[src/rtl/dmem_bus_ctrl_pkg.sv]
// Shared types and constants for the M-stage data-memory bus controller.
// Provides the controller state enum, funct3 size/sign codes, the default
// bus timeout and small helpers that classify a funct3 code by access size.
package dmem_pkg;

  typedef enum logic [1:0] {
    IDLE = 2'd0,
    REQ  = 2'd1,
    DONE = 2'd2
  } dmem_state_t;

  localparam logic [2:0] F3_B  = 3'b000;
  localparam logic [2:0] F3_H  = 3'b001;
  localparam logic [2:0] F3_W  = 3'b010;
  localparam logic [2:0] F3_BU = 3'b100;
  localparam logic [2:0] F3_HU = 3'b101;

  localparam int unsigned DEFAULT_TIMEOUT = 255;

  // Any code that is neither a byte nor a half access is handled as a word.
  function automatic logic f3_is_byte(input logic [2:0] f3);
    return (f3 == F3_B) || (f3 == F3_BU);
  endfunction

  function automatic logic f3_is_half(input logic [2:0] f3);
    return (f3 == F3_H) || (f3 == F3_HU);
  endfunction

endpackage

[src/rtl/dmem_bus_ctrl_if.sv]
// Handshaked data-bus bundle between the M-stage controller (master) and the
// data memory / bus fabric (slave).
//   bus_req   master->slave  transaction request, held until bus_ack
//   bus_we    master->slave  1 = write
//   bus_addr  master->slave  word-aligned byte address
//   bus_wdata master->slave  lane-replicated store data
//   bus_be    master->slave  byte enables
//   bus_ack   slave->master  transaction complete this cycle
//   bus_rdata slave->master  read word, valid with bus_ack
//   bus_err   slave->master  transaction failed, valid with bus_ack
interface dmem_bus_ctrl_if;
  logic        bus_req;
  logic        bus_we;
  logic [31:0] bus_addr;
  logic [31:0] bus_wdata;
  logic [3:0]  bus_be;
  logic        bus_ack;
  logic [31:0] bus_rdata;
  logic        bus_err;

  modport master (
    output bus_req, bus_we, bus_addr, bus_wdata, bus_be,
    input  bus_ack, bus_rdata, bus_err
  );

  modport slave (
    input  bus_req, bus_we, bus_addr, bus_wdata, bus_be,
    output bus_ack, bus_rdata, bus_err
  );
endinterface

[src/rtl/dmem_load_align.sv]
// Load alignment: selects the addressed byte/half lane of a bus read word and
// sign- or zero-extends it to 32 bits according to funct3.
//   rdata_word  in  32  raw word from the bus
//   addr_lo     in  2   byte offset of the access
//   funct3      in  3   access size/sign code
//   data        out 32  extended load result
module dmem_load_align
  import dmem_pkg::*;
(
  input  logic [31:0] rdata_word,
  input  logic [1:0]  addr_lo,
  input  logic [2:0]  funct3,
  output logic [31:0] data
);

  logic [7:0]  lane_b;
  logic [15:0] lane_h;

  always_comb begin
    unique case (addr_lo)
      2'd0:    lane_b = rdata_word[7:0];
      2'd1:    lane_b = rdata_word[15:8];
      2'd2:    lane_b = rdata_word[23:16];
      default: lane_b = rdata_word[31:24];
    endcase

    lane_h = addr_lo[1] ? rdata_word[31:16] : rdata_word[15:0];

    case (funct3)
      F3_B:    data = {{24{lane_b[7]}}, lane_b};
      F3_BU:   data = {24'd0, lane_b};
      F3_H:    data = {{16{lane_h[15]}}, lane_h};
      F3_HU:   data = {16'd0, lane_h};
      default: data = rdata_word;
    endcase
  end

endmodule

[src/rtl/dmem_bus_ctrl.sv]
// M-stage data-memory controller. Turns a single-cycle load/store request into
// one byte-enabled bus transaction, stalls the pipeline while the bus is busy,
// and returns the extended load data for one cycle in DONE.
//   clk, reset            clock, asynchronous active-low reset
//   mem_read_m/write_m    load / store request (store wins if both)
//   funct3_m              size/sign code
//   alu_result_m          byte address
//   dmem_write_data_m     right-justified store data
//   dmem_read_data_m      extended load result, nonzero only in DONE
//   stall_m               freeze F/D/X/M
//   misaligned_m          current M access is misaligned (combinational)
//   fault_m               one-cycle pulse in DONE on bus error or timeout
//   bus                   master side of the data bus
module dmem_bus_ctrl
  import dmem_pkg::*;
#(
  parameter int unsigned TIMEOUT = DEFAULT_TIMEOUT
) (
  input  logic                   clk,
  input  logic                   reset,
  input  logic                   mem_read_m,
  input  logic                   mem_write_m,
  input  logic [2:0]             funct3_m,
  input  logic [31:0]            alu_result_m,
  input  logic [31:0]            dmem_write_data_m,
  output logic [31:0]            dmem_read_data_m,
  output logic                   stall_m,
  output logic                   misaligned_m,
  output logic                   fault_m,
  dmem_bus_ctrl_if.master        bus
);

  localparam logic [15:0] TIMEOUT_CNT = 16'(TIMEOUT);

  dmem_state_t state_q;
  logic [15:0] cnt_q;
  logic        req_q;
  logic        we_q;
  logic [31:0] addr_q;
  logic [31:0] wdata_q;
  logic [3:0]  be_q;
  logic [1:0]  addr_lo_q;
  logic [2:0]  f3_q;
  logic [31:0] rdata_q;
  logic        fault_q;

  logic        access;
  logic        is_byte;
  logic        is_half;
  logic        misaligned;
  logic        start;
  logic        cnt_expired;
  logic [3:0]  be_n;
  logic [31:0] wdata_n;
  logic [31:0] load_ext;

  always_comb begin
    // NOTE: every signal gets a value before any branch, so no path infers a latch.
    be_n    = 4'b1111;
    wdata_n = dmem_write_data_m;
    is_byte = f3_is_byte(funct3_m);
    is_half = f3_is_half(funct3_m);
    access  = mem_read_m | mem_write_m;
    misaligned = access & ((is_half & alu_result_m[0]) |
                           (~is_byte & ~is_half & (|alu_result_m[1:0])));

    // Loads always fetch the full word; only stores narrow the enables.
    if (mem_write_m) begin
      if (is_byte) begin
        be_n    = 4'b0001 << alu_result_m[1:0];
        wdata_n = {4{dmem_write_data_m[7:0]}};
      end else if (is_half) begin
        be_n    = alu_result_m[1] ? 4'b1100 : 4'b0011;
        wdata_n = {2{dmem_write_data_m[15:0]}};
      end
    end
  end

  assign start       = (state_q == IDLE) & access & ~misaligned;
  // The counter holds the number of REQ cycles already spent without an ack.
  assign cnt_expired = (cnt_q + 16'd1) == TIMEOUT_CNT;

  dmem_load_align u_load_align (
    .rdata_word (bus.bus_rdata),
    .addr_lo    (addr_lo_q),
    .funct3     (f3_q),
    .data       (load_ext)
  );

  // Every register, including the latched bus fields, is cleared by reset so the
  // bus presents known values and an abandoned request drops immediately.
  always_ff @(posedge clk or negedge reset) begin
    if (!reset) begin
      state_q   <= IDLE;
      cnt_q     <= '0;
      req_q     <= 1'b0;
      we_q      <= 1'b0;
      addr_q    <= '0;
      wdata_q   <= '0;
      be_q      <= '0;
      addr_lo_q <= '0;
      f3_q      <= '0;
      rdata_q   <= '0;
      fault_q   <= 1'b0;
    end else begin
      // NOTE: non-blocking assignments so every register sees pre-edge values.
      case (state_q)
        IDLE: begin
          if (start) begin
            state_q   <= REQ;
            cnt_q     <= '0;
            req_q     <= 1'b1;
            we_q      <= mem_write_m;
            addr_q    <= {alu_result_m[31:2], 2'b00};
            wdata_q   <= wdata_n;
            be_q      <= be_n;
            addr_lo_q <= alu_result_m[1:0];
            f3_q      <= funct3_m;
          end
        end
        REQ: begin
          // An ack in the last allowed cycle still wins over the timeout.
          if (bus.bus_ack) begin
            state_q <= DONE;
            req_q   <= 1'b0;
            fault_q <= bus.bus_err;
            rdata_q <= (we_q | bus.bus_err) ? 32'd0 : load_ext;
          end else if (cnt_expired) begin
            state_q <= DONE;
            req_q   <= 1'b0;
            fault_q <= 1'b1;
            rdata_q <= 32'd0;
          end else begin
            cnt_q <= cnt_q + 16'd1;
          end
        end
        DONE:    state_q <= IDLE;
        default: state_q <= IDLE;
      endcase
    end
  end

  assign stall_m          = start | (state_q == REQ);
  assign misaligned_m     = misaligned;
  assign dmem_read_data_m = (state_q == DONE) ? rdata_q : 32'd0;
  assign fault_m          = (state_q == DONE) & fault_q;

  assign bus.bus_req   = req_q;
  assign bus.bus_we    = we_q;
  assign bus.bus_addr  = addr_q;
  assign bus.bus_wdata = wdata_q;
  assign bus.bus_be    = be_q;

endmodule

[src/flat_wrapper.sv]
// flat-port wrapper written by rule: the top's interface ports become plain ports
module dmem_bus_ctrl_flat import dmem_pkg::*;
#(
  parameter int unsigned TIMEOUT = DEFAULT_TIMEOUT
)
  (clk, reset, mem_read_m, mem_write_m, funct3_m, alu_result_m, dmem_write_data_m, dmem_read_data_m, stall_m, misaligned_m, fault_m, bus_bus_req, bus_bus_we, bus_bus_addr, bus_bus_wdata, bus_bus_be, bus_bus_ack, bus_bus_rdata, bus_bus_err);
  dmem_bus_ctrl_if bus_i ();
  input  logic clk;
  input  logic reset;
  input  logic mem_read_m;
  input  logic mem_write_m;
  input  logic [2:0] funct3_m;
  input  logic [31:0] alu_result_m;
  input  logic [31:0] dmem_write_data_m;
  output logic [31:0] dmem_read_data_m;
  output logic stall_m;
  output logic misaligned_m;
  output logic fault_m;
  output wire logic [$bits(bus_i.bus_req)-1:0] bus_bus_req;
  output wire logic [$bits(bus_i.bus_we)-1:0] bus_bus_we;
  output wire logic [$bits(bus_i.bus_addr)-1:0] bus_bus_addr;
  output wire logic [$bits(bus_i.bus_wdata)-1:0] bus_bus_wdata;
  output wire logic [$bits(bus_i.bus_be)-1:0] bus_bus_be;
  input wire logic [$bits(bus_i.bus_ack)-1:0] bus_bus_ack;
  input wire logic [$bits(bus_i.bus_rdata)-1:0] bus_bus_rdata;
  input wire logic [$bits(bus_i.bus_err)-1:0] bus_bus_err;
  assign bus_bus_req = bus_i.bus_req;
  assign bus_bus_we = bus_i.bus_we;
  assign bus_bus_addr = bus_i.bus_addr;
  assign bus_bus_wdata = bus_i.bus_wdata;
  assign bus_bus_be = bus_i.bus_be;
  assign bus_i.bus_ack = bus_bus_ack;
  assign bus_i.bus_rdata = bus_bus_rdata;
  assign bus_i.bus_err = bus_bus_err;
  dmem_bus_ctrl #(.TIMEOUT(TIMEOUT)) u_core (.clk(clk), .reset(reset), .mem_read_m(mem_read_m), .mem_write_m(mem_write_m), .funct3_m(funct3_m), .alu_result_m(alu_result_m), .dmem_write_data_m(dmem_write_data_m), .dmem_read_data_m(dmem_read_data_m), .stall_m(stall_m), .misaligned_m(misaligned_m), .fault_m(fault_m), .bus(bus_i));
endmodule
[config.mk]
export PLATFORM = ihp-sg13g2
export DESIGN_NAME = dmem_bus_ctrl_flat
export DESIGN_NICKNAME = d
export VERILOG_FILES = /design/src/rtl/dmem_bus_ctrl_pkg.sv /design/src/rtl/dmem_bus_ctrl_if.sv /design/src/rtl/dmem_load_align.sv /design/src/rtl/dmem_bus_ctrl.sv /design/src/flat_wrapper.sv
export SDC_FILE = /design/constraint.sdc
export NUM_CORES = 1
export LEC_CHECK = 0
export BUFFER_PORTS_ARGS = -buffer_cell sg13g2_buf_2
export CORE_MARGIN = 18
export CORE_UTILIZATION = 27
export CTS_CLUSTER_SIZE = 6
export DETAILED_ROUTE_END_ITERATION = 10
export GPL_TIMING_DRIVEN = 0
export SYNTH_ARGS = -nofsm -noshare
export SYNTH_HDL_FRONTEND = slang
export SYNTH_SLANG_ARGS = --single-unit
export TNS_END_PERCENT = 30
[constraint.sdc]
create_clock -name clk -period 1.35 [get_ports clk]
set_input_delay 0.135 -clock clk [delete_from_list [all_inputs] [get_ports clk]]
set_output_delay 0.135 -clock clk [all_outputs]
set_load 0.01 [all_outputs]
# [Yosys cells after proc, flatten, opt, wreduce, memory -nomap -nowiden]
# Cells that the tools add are included.
[totals] memories=0 input_bits=105 out_inout_bits=105 latch_bits=0 register_bits=124 ramBits=0 rom_bits=0
[op_classes] n_addsub=1 eq_ne=15 n_bitwise=14 reduce_logical=14 magnitude_cmp=0 div=0 muxes=28 shift=1 n_mul=0
[ops] cell="$mux 32" count=7
[ops] cell="$pmux 32 s4" count=1
[ops] cell="$mux 16" count=4
[ops] cell="$pmux 16 s2" count=1
[ops] cell="$pmux 8 s3" count=1
[ops] cell="$add 16x1->16 const B" count=1
[ops] cell="$eq 16x8->1 const B" count=1
[ops] cell="$mux 4" count=4
[ops] cell="$eq 3x3->1 const B" count=4
[ops] cell="$and 1x1->1" count=7
[ops] cell="$eq 3x1->1 const B" count=2
[ops] cell="$logic_not 3->1" count=2
[ops] cell="$mux 2" count=3
[ops] cell="$reduce_and 2->1" count=3
[ops] cell="$mux 1" count=5
[ops] cell="$eq 2x1->1 const B" count=2
[ops] cell="$eq 2x2->1 const B" count=2
[ops] cell="$logic_not 2->1" count=2
[ops] cell="$ne 2x2->1 const B" count=2
[ops] cell="$or 1x1->1" count=4
[ops] cell="$pmux 2 s2" count=1
[ops] cell="$reduce_and 4->1" count=1
[ops] cell="$reduce_bool 2->1" count=2
[ops] cell="$shl 1x2->4 const A" count=1
[ops] cell="7 further kinds" count=10

# [Longest topological paths before layout]
# Gate-level depths: netlist of the first run.
[logic_depth] ltp_word=11 depth_mapped=9

# [Hierarchy]
# From an unflattened synthesis of the first run, not the netlist that was laid out.
[hier_totals] hier_cells=725 hier_area_um2=11850.9
[modules_own_cells] module="dmem_bus_ctrl" area_per_inst_um2=10383.8 seq_area_each_um2=6074.6 cells_per_inst=585 instances=1
[modules_own_cells] module="dmem_load_align" area_per_inst_um2=1467.1 seq_area_each_um2=0.0 cells_per_inst=140 instances=1

# [Worst setup path after synthesis of the first run]
# Ideal clock, no wire load.
[synth_path] path_type="reg2reg" startpoint="register u_core.cnt_q[0]" endpoint="register u_core.cnt_q[14]" period_less_slack_ns=1.172 arrival_time_ns=1.053 n_path_buf=3 stages_incl_launch_ff=9 setup_slack_ns=0.178 required_ns=1.231 cell_sequence="dfrbpq_1 buf_8 and3_1 buf_8 and4_1 buf_2 nand3_1 mux2_2 a21o_1"
[synth_via] elab_chain_len=4 word_cells_on_any_way=7
[synth_lines] item="start, declared" line="dmem_bus_ctrl.sv:36" source="logic [15:0] cnt_q;"
[synth_lines] item="start signal, assigned" line="dmem_bus_ctrl.sv:134" source="cnt_q <= cnt_q + 16'd1;"
[synth_lines] item="$add 16x1->16 (*)" line="dmem_bus_ctrl.sv:81, dmem_bus_ctrl.sv:134"
[synth_lines] item="$eq 16x8->1 / $mux 16 (equally long branches)" line="dmem_bus_ctrl.sv:81, dmem_bus_ctrl.sv:128"
[synth_lines] item="$ne 2x2->1 (no line) / $mux 16 (equally long branches)"
[synth_lines] item="$reduce_and 4->1 (no line) / $pmux 16 s2 (equally long branches)"
# Every way passes the cells marked *; elsewhere a longest branch is shown, timed or not. The select of a mux whose other input is x is not followed.
# A chain may end at the register's enable or synchronous reset.

# [Worst setup path after layout of the first run]
[layout_path] startpoint="register u_core.state_q[1]" endpoint="register u_core.rdata_q[26]"
[layout_via] elab_chain_len=2
[layout_lines] item="start, declared" line="dmem_bus_ctrl.sv:35" source="dmem_state_t state_q;"
[layout_lines] item="start signal, assigned" line="dmem_bus_ctrl.sv:94" source="state_q <= IDLE;"
[layout_lines] item="start signal, assigned" line="dmem_bus_ctrl.sv:110" source="state_q <= REQ;"
[layout_lines] item="start signal, assigned" line="dmem_bus_ctrl.sv:124" source="state_q <= DONE;"
[layout_lines] item="$eq 2x1->1" line="dmem_bus_ctrl.sv:107" source="case (state_q)"
[layout_lines] item="$reduce_and 2->1 (no line)"
[layout_lines] item="end signal, assigned" line="dmem_bus_ctrl.sv:127" source="rdata_q <= (we_q | bus.bus_err) ? 32'd0 : load_ext;"
[layout_lines] item="end, declared" line="dmem_bus_ctrl.sv:44" source="logic [31:0] rdata_q;"
# No other way between the ends.

==> results.toml, run 1 <==
[setup_path]
r2r_cells = 10
startpoint = "u_core.state_q[1]"
cp_data_arrival_time_ps = 1550
endpoint = "u_core.rdata_q[26]"
cpLargestDelayFamily = "buffers and inverters"
worst-path-max-fanout = 8
reg2reg_to = "u_core.rdata_q[26]"
setup.worst_path.class = "register to register"
path_buf_inv = 5
r2r_slack_ps = 50
path_depth = 10
slowest_stage = "dfrbpq_2"
required_ps = 1600
end_kind = "register"
worst_path_most_repeated_cell = "buf_8"
critPathLaunchType = "register"
r2r-start = "u_core.state_q[1]"
critical-path-max-stage-delay_ps = 200
path_cells = "nand2b_2 -> nor4_2 -> buf_4 -> buf_8 -> and2_1 -> buf_8 -> buf_8 -> buf_8 -> a21o_1 -> a21o_1"

[synthesis]
synth.avg_cell_area_um2 = 18.3
synth_common_cells = "dfrbpq_1, a21o_1, o21ai_1"
seq_area_frac_synth_pct = 51.6
yosysWarnings = 1
synth_cell_types = 36
synth_top_area_cell = "dfrbpq_1"
yosysTopAreaCellShare_pct = 51.6
ys.flop_type = "dfrbpq_1"
synth.most_common_cell = "dfrbpq_1"
syn_area_um2 = 11800
ys_seq_elements = 124
syn_inst = 645
synthTopCellsByArea = "dfrbpq_1, mux2_1, a21o_1, o21ai_1, a21oi_1"

[timing]
finalMaxSlewViolations = 0
min_period_ps = 1300
drv_fanout = 1
whs_ps = 22.3
fin_skew_ps = 6.18
finalCritPeriodShare_pct = 95.9
fmax_ghz = 0.772
rsz0062_at_grt = "true"
hold_viol_final = 0
relSlewSlack_pct = 86.9
final-setup-viol-count = 0
max_slew.worst_pin.slew_ps = 330
setup_ws_ps = 55.0

[job]
maxCapViolations = 0

[layout]
area_growth_syn_to_layout_pct = 44.5
layout.nets = 1135
num_antenna_cells = 0
drive_gt1_share_pct = 33.5
final_area_um2 = 17000

[route]
drtAntennaViolNets = 0
drc_errors = 0
drt_iter0_drc = 266
routedWlPerCell_um = 32.9
finalWirelength_um = 33900
vias_per_cell = 5.91
num_vias = 6098
drt-pass1-iter-count = 5

[grt]
grt_overflow_total = 0
grt_first_pass_wirelength_um = 50100
grt_pass1_vias = 6467
antenna_found_initial = 0
track_usage_pct = 7.38
grt_max_degree = 17

[placed_design]
io_buffer_count = 206
place_hpwl_um = 25800
gp_congestion = 0.569
dpl-instance-area_um2 = 14100
place_ws_ps = -746

[floorplanning]
num_rows = 55
core_area_um2 = 43300
num_io_pins = 210
dieArea_um2 = 60000
die_h_um = 245
die_w_um = 245
well_tap_count = 0
initial_core_util_pct = 27.2

[outcome]
status = "complete, but fails checks"
violations = "fanout limit"

[clock_network]
clkTransAtPathRegs_ps = 20
htree_num_levels = 5
clk_path_buf_depth = 3
root_buffer = "buf_8"
cts_sinks = 124
clock_latency_ps = 370
cts_made_buffers = 49
cts_tree = "done"

[power]
p_leak_nw = 1790
p_per_area_nw_per_um2 = 944
worst_ir_drop_vdd_uv = 22100
finalPower_w = 0.0161

[worst_hold_path]
hp-class = "input pin to register"
whs_path_depth = 2
## metal layers
layer,wire [um],vias up,global-route usage [%]
Metal3,15900,103,12.4
Metal4,562,0,0
Metal1,-,3114,-
Metal5,0,-,0
Metal2,17500,2881,17.7
## worst min path at each step
stage	slack [ps]	to	start
finish	20	u_core.bus.bus_wdata[3]	dmem_write_data_m[3]
global route	10	u_core.bus.bus_wdata[3]	dmem_write_data_m[3]
CTS	3	u_core.bus.bus_wdata[16]	dmem_write_data_m[16]
detailed placement	280	u_core.bus.bus_wdata[25]	u_core.bus.bus_wdata[25]
global placement	270	u_core.bus.bus_wdata[20]	u_core.bus.bus_wdata[20]
floorplan	230	u_core.addr_lo_q[0]	reset
## what timing repair did
action | in CTS | in global routing
gates resized for setup | 48 | 34
endpoints found under the hold margin | 61 | 0
setup endpoints to repair | 134 | 98
hold buffers | 56 | 0
setup buffers | 9 | 9
pin swaps | 8 | 16
## stage by stage
stage / instances / TNS (ps) / util [%]
finish: 1032 / 0 / 39.3
global route: 1032 / -194 / 39.3
CTS: 1027 / 0 / 38.8
detailed placement: 911 / -47140 / 32.5
global placement: 852 / -80640 / 31.5
floorplan: 646 / 0 / -
## registers in the layout, indices dropped and copies added, names as in the netlist
register	cells
u_core.addr_lo_q	2
u_core.bus.bus_addr	30
u_core.bus.bus_be	4
u_core.bus.bus_req	1
u_core.bus.bus_wdata	32
u_core.bus.bus_we	1
u_core.cnt_q	16
u_core.f3_q	3
u_core.fault_q	1
u_core.rdata_q	32
u_core.state_q	2
## placed cells by master, fill, tap and decap left out, types with 43 or more instances in the layout
master	Yosys	routed
a21o_1	62	62
a21oi_1	44	43
o21ai_1	53	53
dlygate4sd3_1	0	56
nand2_1	44	44
buf_8	8	64
dfrbpq_1	124	118
buf_2	14	225
buf_1	23	68
mux2_1	49	49
## power breakdown
part	internal, W	total, W	switching (W)
logic	0.00197	0.00371	0.00173
clock network	0.00352	0.00498	0.00146
registers	0.00687	0.00739	0.000514
## area by class of cell
cell class,instances,area (um^2)
Buffer,54,777
Fill cell,2662,26300
Clock inverter,4,21.8
Multi-Input combinational cell,448,4960
Timing Repair Buffer,339,3590
Sequential cell,124,6090
Inverter,12,67.1
Tie cell,2,14.5
Clock buffer,49,1500
## logic make-up (layout without fill, tap and decap cells)
logic type,Yosys count,count (layout),synth area share [%]
xor+xnor,1,1,0.123
other cells,1,2,0.0616
simple gates,221,221,17.5
mux,55,55,8.87
compound gates,171,171,15.4
flops,124,124,51.6
buf+inv,72,458,6.50
(Power assumes the default switching activity.)
==> run 2, diff against run 1 <==
- CELL_PAD_IN_SITES_DETAIL_PLACEMENT: default -> 2
- CELL_PAD_IN_SITES_GLOBAL_PLACEMENT: default -> 2
- CORE_ASPECT_RATIO: default -> 0.75
- PLACE_DENSITY_LB_ADDON: default -> 0.1
- SKIP_CTS_REPAIR_TIMING: default -> 1
==> results.toml, run 2 (same netlist as run 1, synthesis figures left out) <==
[setup_path]
path_buf_inv = 6
setup.worst_path.class = "register to register"
worst-path-max-fanout = 7
path_cells = "buf_8 -> nand2b_2 -> nor4_2 -> buf_4 -> buf_16 -> and2_2 -> buf_8 -> buf_16 -> buf_1 -> a21o_1 -> a21o_1"
slowest_stage = "dfrbpq_1"
critical-path-max-stage-delay_ps = 180
startpoint = "u_core.state_q[1]"
end_kind = "register"
required_ps = 1610
r2r_slack_ps = -80
cp_data_arrival_time_ps = 1690
critPathLaunchType = "register"
cpLargestDelayFamily = "buffers and inverters"
r2r-start = "u_core.state_q[1]"

[timing]
whs_ps = 12.5
finalSetupTns_ps = -712
final-setup-viol-count = 12
fin_skew_ps = 15.0
finalCritPeriodShare_pct = 106
min_period_ps = 1430
hold_viol_final = 0
drv_fanout = 1
rsz0062_at_grt = "true"
setup_ws_ps = -75.8
relSlewSlack_pct = 88.4
fmax_ghz = 0.701
max_slew.worst_pin.slew_ps = 292
finalMaxSlewViolations = 0

[route]
vias_per_cell = 5.82
drtAntennaViolNets = 0
wl_metal2_um = 21000
metal3_length_um = 18000
metal4WireLength_um = 252
finalWirelength_um = 39300
drt_iter0_drc = 261
routedWlPerCell_um = 37.4
num_vias = 6126
drc_errors = 0
drt-pass1-iter-count = 6

[floorplanning]
initial_core_util_pct = 27.6
well_tap_count = 0
dieArea_um2 = 60100
num_rows = 47
die_w_um = 277
num_io_pins = 210
core_area_um2 = 42700
die_h_um = 217

[worst_hold_path]
worstHoldStart = "mem_write_m"
hp-class = "input pin to register"

[layout]
final_core_util_pct = 41.1
drive_gt1_share_pct = 33.6
fin_cells = 1052
layout.nets = 1155
area_growth_syn_to_layout_pct = 49.0
num_antenna_cells = 0
final_area_um2 = 17500
mostFrequentLayoutCell = "buf_2"
final_cell_mix = "buf_2, dfrbpq_1, buf_1"

[grt]
antenna_found_initial = 0
grt_first_pass_wirelength_um = 54100
grt_pass1_vias = 6722
track_usage_pct = 8.06
grt_max_degree = 17
grt_overflow_total = 0

[power]
p_leak_nw = 1710
seq_power_share_pct = 45.1
p_switching_w = 0.00389
pwr-share-clk_pct = 30.6
switching_share_pct = 23.8
worst_ir_drop_vdd_uv = 18600
p_int_w = 0.0125
combinationalPowerShare_pct = 24.4
p_per_area_nw_per_um2 = 934

[clock_network]
clk_path_buf_depth = 3
clock_latency_ps = 380
clkTransAtPathRegs_ps = 20
htree_num_levels = 5
cts_tree = "done"
cts_sinks = 124
root_buffer = "buf_8"
cts_made_buffers = 49

[outcome]
status = "complete, but fails checks"
violations = "fanout limit, setup timing"

[placed_design]
dp.cells = 911
place_hpwl_um = 29600
dpl-instance-area_um2 = 14100
io_buffer_count = 206
gp_congestion = 0.592

[job]
maxCapViolations = 0
-- run 2: cell count changes in the layout (fill, tap and decap cells not counted), moves of 2 or more --
| cell | previous run | this run |
|---|---|---|
| buf_1 | 68 | 80 |
| buf_16 | 16 | 28 |
| buf_8 | 64 | 55 |
| dfrbpq_1 | 118 | 121 |
| dfrbpq_2 | 6 | 3 |
| dlygate4sd3_1 | 56 | 59 |
| nor2_1 | 16 | 14 |
| nor2_2 | 2 | 4 |
| nor4_1 | 4 | 2 |
| nor4_2 | 2 | 4 |
-- run 2: power groups by stage --
| stage | sequential, W | combinational [W] | clock (W) |
|---|---|---|---|
| finish | 0.00739 | 0.00399 | 0.00501 |
| global route | 0.00751 | 0.00434 | 0.00531 |
| CTS | 0.00738 | 0.00356 | 0.00509 |
| detailed placement | 0.00740 | 0.00356 | 0 |
| global placement | 0.00738 | 0.00335 | 0 |
| floorplan | 0.00743 | 0.00174 | 0 |
-- run 2: final timing paths --
| check | endpoint | cells past startpoint |
|---|---|---|
| max | u_core.rdata_q[21] | 11 |
| max in group asynchronous | u_core.bus.bus_addr[13] | 6 |
| min | u_core.bus.bus_we | 2 |
| max reg2reg | u_core.rdata_q[21] | 11 |
| min reg2reg | u_core.bus.bus_wdata[23] | 2 |
| min in group asynchronous | u_core.rdata_q[9] | 3 |
-- run 2: per-stage QoR --
step,power [W],setup WS (ps)
2_1_floorplan,0.00917,178
3_3_place_gp,0.0107,-674
3_5_place_dp,0.0110,-591
4_1_cts,0.0160,-375
5_1_grt,0.0172,-133
6_report,0.0164,-75.8
-- run 2: cell type report --
type / instances / area [um^2]
clock inverter: 4 / 21.8
tie: 2 / 14.5
sequential: 124 / 6080
inverter: 12 / 65.3
clock buffer: 49 / 1500
buffer: 56 / 896
timing repair buffer: 357 / 3960
fill: 2766 / 25200
multi-input combinational: 448 / 5000
-- run 2: metal layers --
| layer | share of wire (%) | global-route usage (%) | vias to the layer above |
|---|---|---|---|
| Metal5 | 0 | 0 | - |
| Metal4 | 0.64 | 0 | 0 |
| Metal3 | 46 | 14.1 | 27 |
| Metal2 | 53 | 18.5 | 2949 |
| Metal1 | - | - | 3150 |
-- run 2: worst reg2reg max path: stages (launching register included) --
cell and delay, ps:
dfrbpq_1 180, buf_8 80, nand2b_2 140, nor4_2 180, buf_4 150, buf_16 70, and2_2 110, buf_8 90
buf_16 70, buf_1 70, a21o_1 100, a21o_1 70
==> run 3, diff against run 2 <==
- CORE_ASPECT_RATIO: 0.75 -> 1.4
==> results.toml, run 3 (same netlist as run 1, synthesis figures left out) <==
[outcome]
status = "complete, but fails checks"
violations = "fanout limit, setup timing"

[timing]
final-setup-viol-count = 12
fmax_ghz = 0.705
max_slew.worst_pin.slew_ps = 370
min_period_ps = 1420
finalMaxSlewViolations = 0
finalCritPeriodShare_pct = 105
relSlewSlack_pct = 85.3
hold_viol_final = 0
fin_skew_ps = 8.61
setup_ws_ps = -67.7
drv_fanout = 1
rsz0062_at_grt = "true"

[setup_path]
worst-path-max-fanout = 8
critPathLaunchType = "register"
required_ps = 1610
cp_data_arrival_time_ps = 1670
r2r_cells = 11
setup.worst_path.class = "register to register"
end_kind = "register"

[floorplanning]
die_w_um = 213
num_io_pins = 210
initial_core_util_pct = 27.2
num_rows = 65
core_area_um2 = 43300
die_h_um = 283
well_tap_count = 0
dieArea_um2 = 60200

[route]
drt_iter0_drc = 403
metal3_length_um = 15800
wl_metal2_um = 22400
drc_errors = 0
drtAntennaViolNets = 0
routedWlPerCell_um = 38.1
vias_per_cell = 6.10
num_vias = 6349
finalWirelength_um = 39600
metal4WireLength_um = 1350
routed.top_layer = "Metal4"
drt-pass1-iter-count = 4

[clock_network]
htree_num_levels = 5
cts_made_buffers = 49
clk_path_buf_depth = 3
clkTransAtPathRegs_ps = 20
root_buffer = "buf_8"
clock_latency_ps = 370
cts_tree = "done"
cts_sinks = 124

[grt]
track_usage_pct = 8.33
grt_overflow_total = 0
antenna_found_initial = 0
grt_max_degree = 17
grt_first_pass_wirelength_um = 54700
grt_pass1_vias = 6754

[worst_hold_path]
whs_path_depth = 3
hp-class = "input pin to register"

[power]
pwr-share-clk_pct = 30.3
p_int_w = 0.0125
p_leak_nw = 1750
seq_power_share_pct = 45.0
worst_ir_drop_vdd_uv = 11900
switching_share_pct = 23.9
combinationalPowerShare_pct = 24.8
p_switching_w = 0.00392
p_per_area_nw_per_um2 = 949

[placed_design]
place_hpwl_um = 31100
place_ws_ps = -769
io_buffer_count = 206
dpl-instance-area_um2 = 14100
gp_congestion = 0.547

[layout]
mostFrequentLayoutCell = "buf_2"
layout.nets = 1144
num_antenna_cells = 0
final_area_um2 = 17300
area_growth_syn_to_layout_pct = 46.8
final_core_util_pct = 40.0
fillers = 2833
drive_gt1_share_pct = 33.6
final_cell_mix = "buf_2, dfrbpq_1, buf_1"

[job]
maxCapViolations = 0
-- run 3: worst max-delay path, cell delays in order, from the launching register on --
cell,delay (ps)
dfrbpq_2,180
buf_8,70
nand2b_2,140
nor4_2,160
buf_4,140
buf_16,70
and2_1,100
buf_8,90
buf_16,70
buf_16,60
a21o_1,130
a21o_1,80
-- run 3: worst paths after layout --
check,slack (ps),from,endpoint
min in group asynchronous,340,reset,u_core.rdata_q[19]
worst min-delay path,20,dmem_write_data_m[29],u_core.bus.bus_wdata[29]
max in group asynchronous,260,reset,u_core.bus.bus_addr[19]
worst min register to register,290,u_core.bus.bus_wdata[9],u_core.bus.bus_wdata[9]
worst max-delay path,-70,u_core.state_q[1],u_core.rdata_q[28]
worst max register to register,-70,u_core.state_q[1],u_core.rdata_q[28]
-- run 3: layout make-up --
class                           count  area, um^2  area share, %
Buffer                             59         945           5.47
Clock inverter                      4        21.8          0.126
Timing Repair Buffer              343        3670           21.2
Inverter                           12        65.3          0.378
Tie cell                            2        14.5         0.0839
Clock buffer                       49        1500           8.70
Sequential cell                   124        6080           35.2
Multi-Input combinational cell    448        4990           28.8
-- run 3: layer usage --
layer   track usage, %  up-vias
Metal1               -     3135
Metal2            21.7     3124
Metal3            12.0       90
Metal4           0.777        0
Metal5               0        -
-- run 3: power groups by stage --
stage / Sequential [W] / Clock, W / Combinational (W)
global placement: 0.00739 / 0 / 0.00340
detailed placement: 0.00741 / 0 / 0.00362
CTS: 0.00739 / 0.00503 / 0.00363
floorplan: 0.00743 / 0 / 0.00174
finish: 0.00738 / 0.00497 / 0.00406
global route: 0.00752 / 0.00524 / 0.00440
-- run 3: metrics by stage --
stage	std cells	hold slack, ps	power (W)	setup TNS, ps
finish	1041	17.2	0.0164	-306
global route	1041	2.72	0.0172	-2500
CTS	964	-90.8	0.0161	-23040
detailed placement	911	282	0.0110	-45840
global placement	852	275	0.0108	-77040
floorplan	646	231	0.00917	0
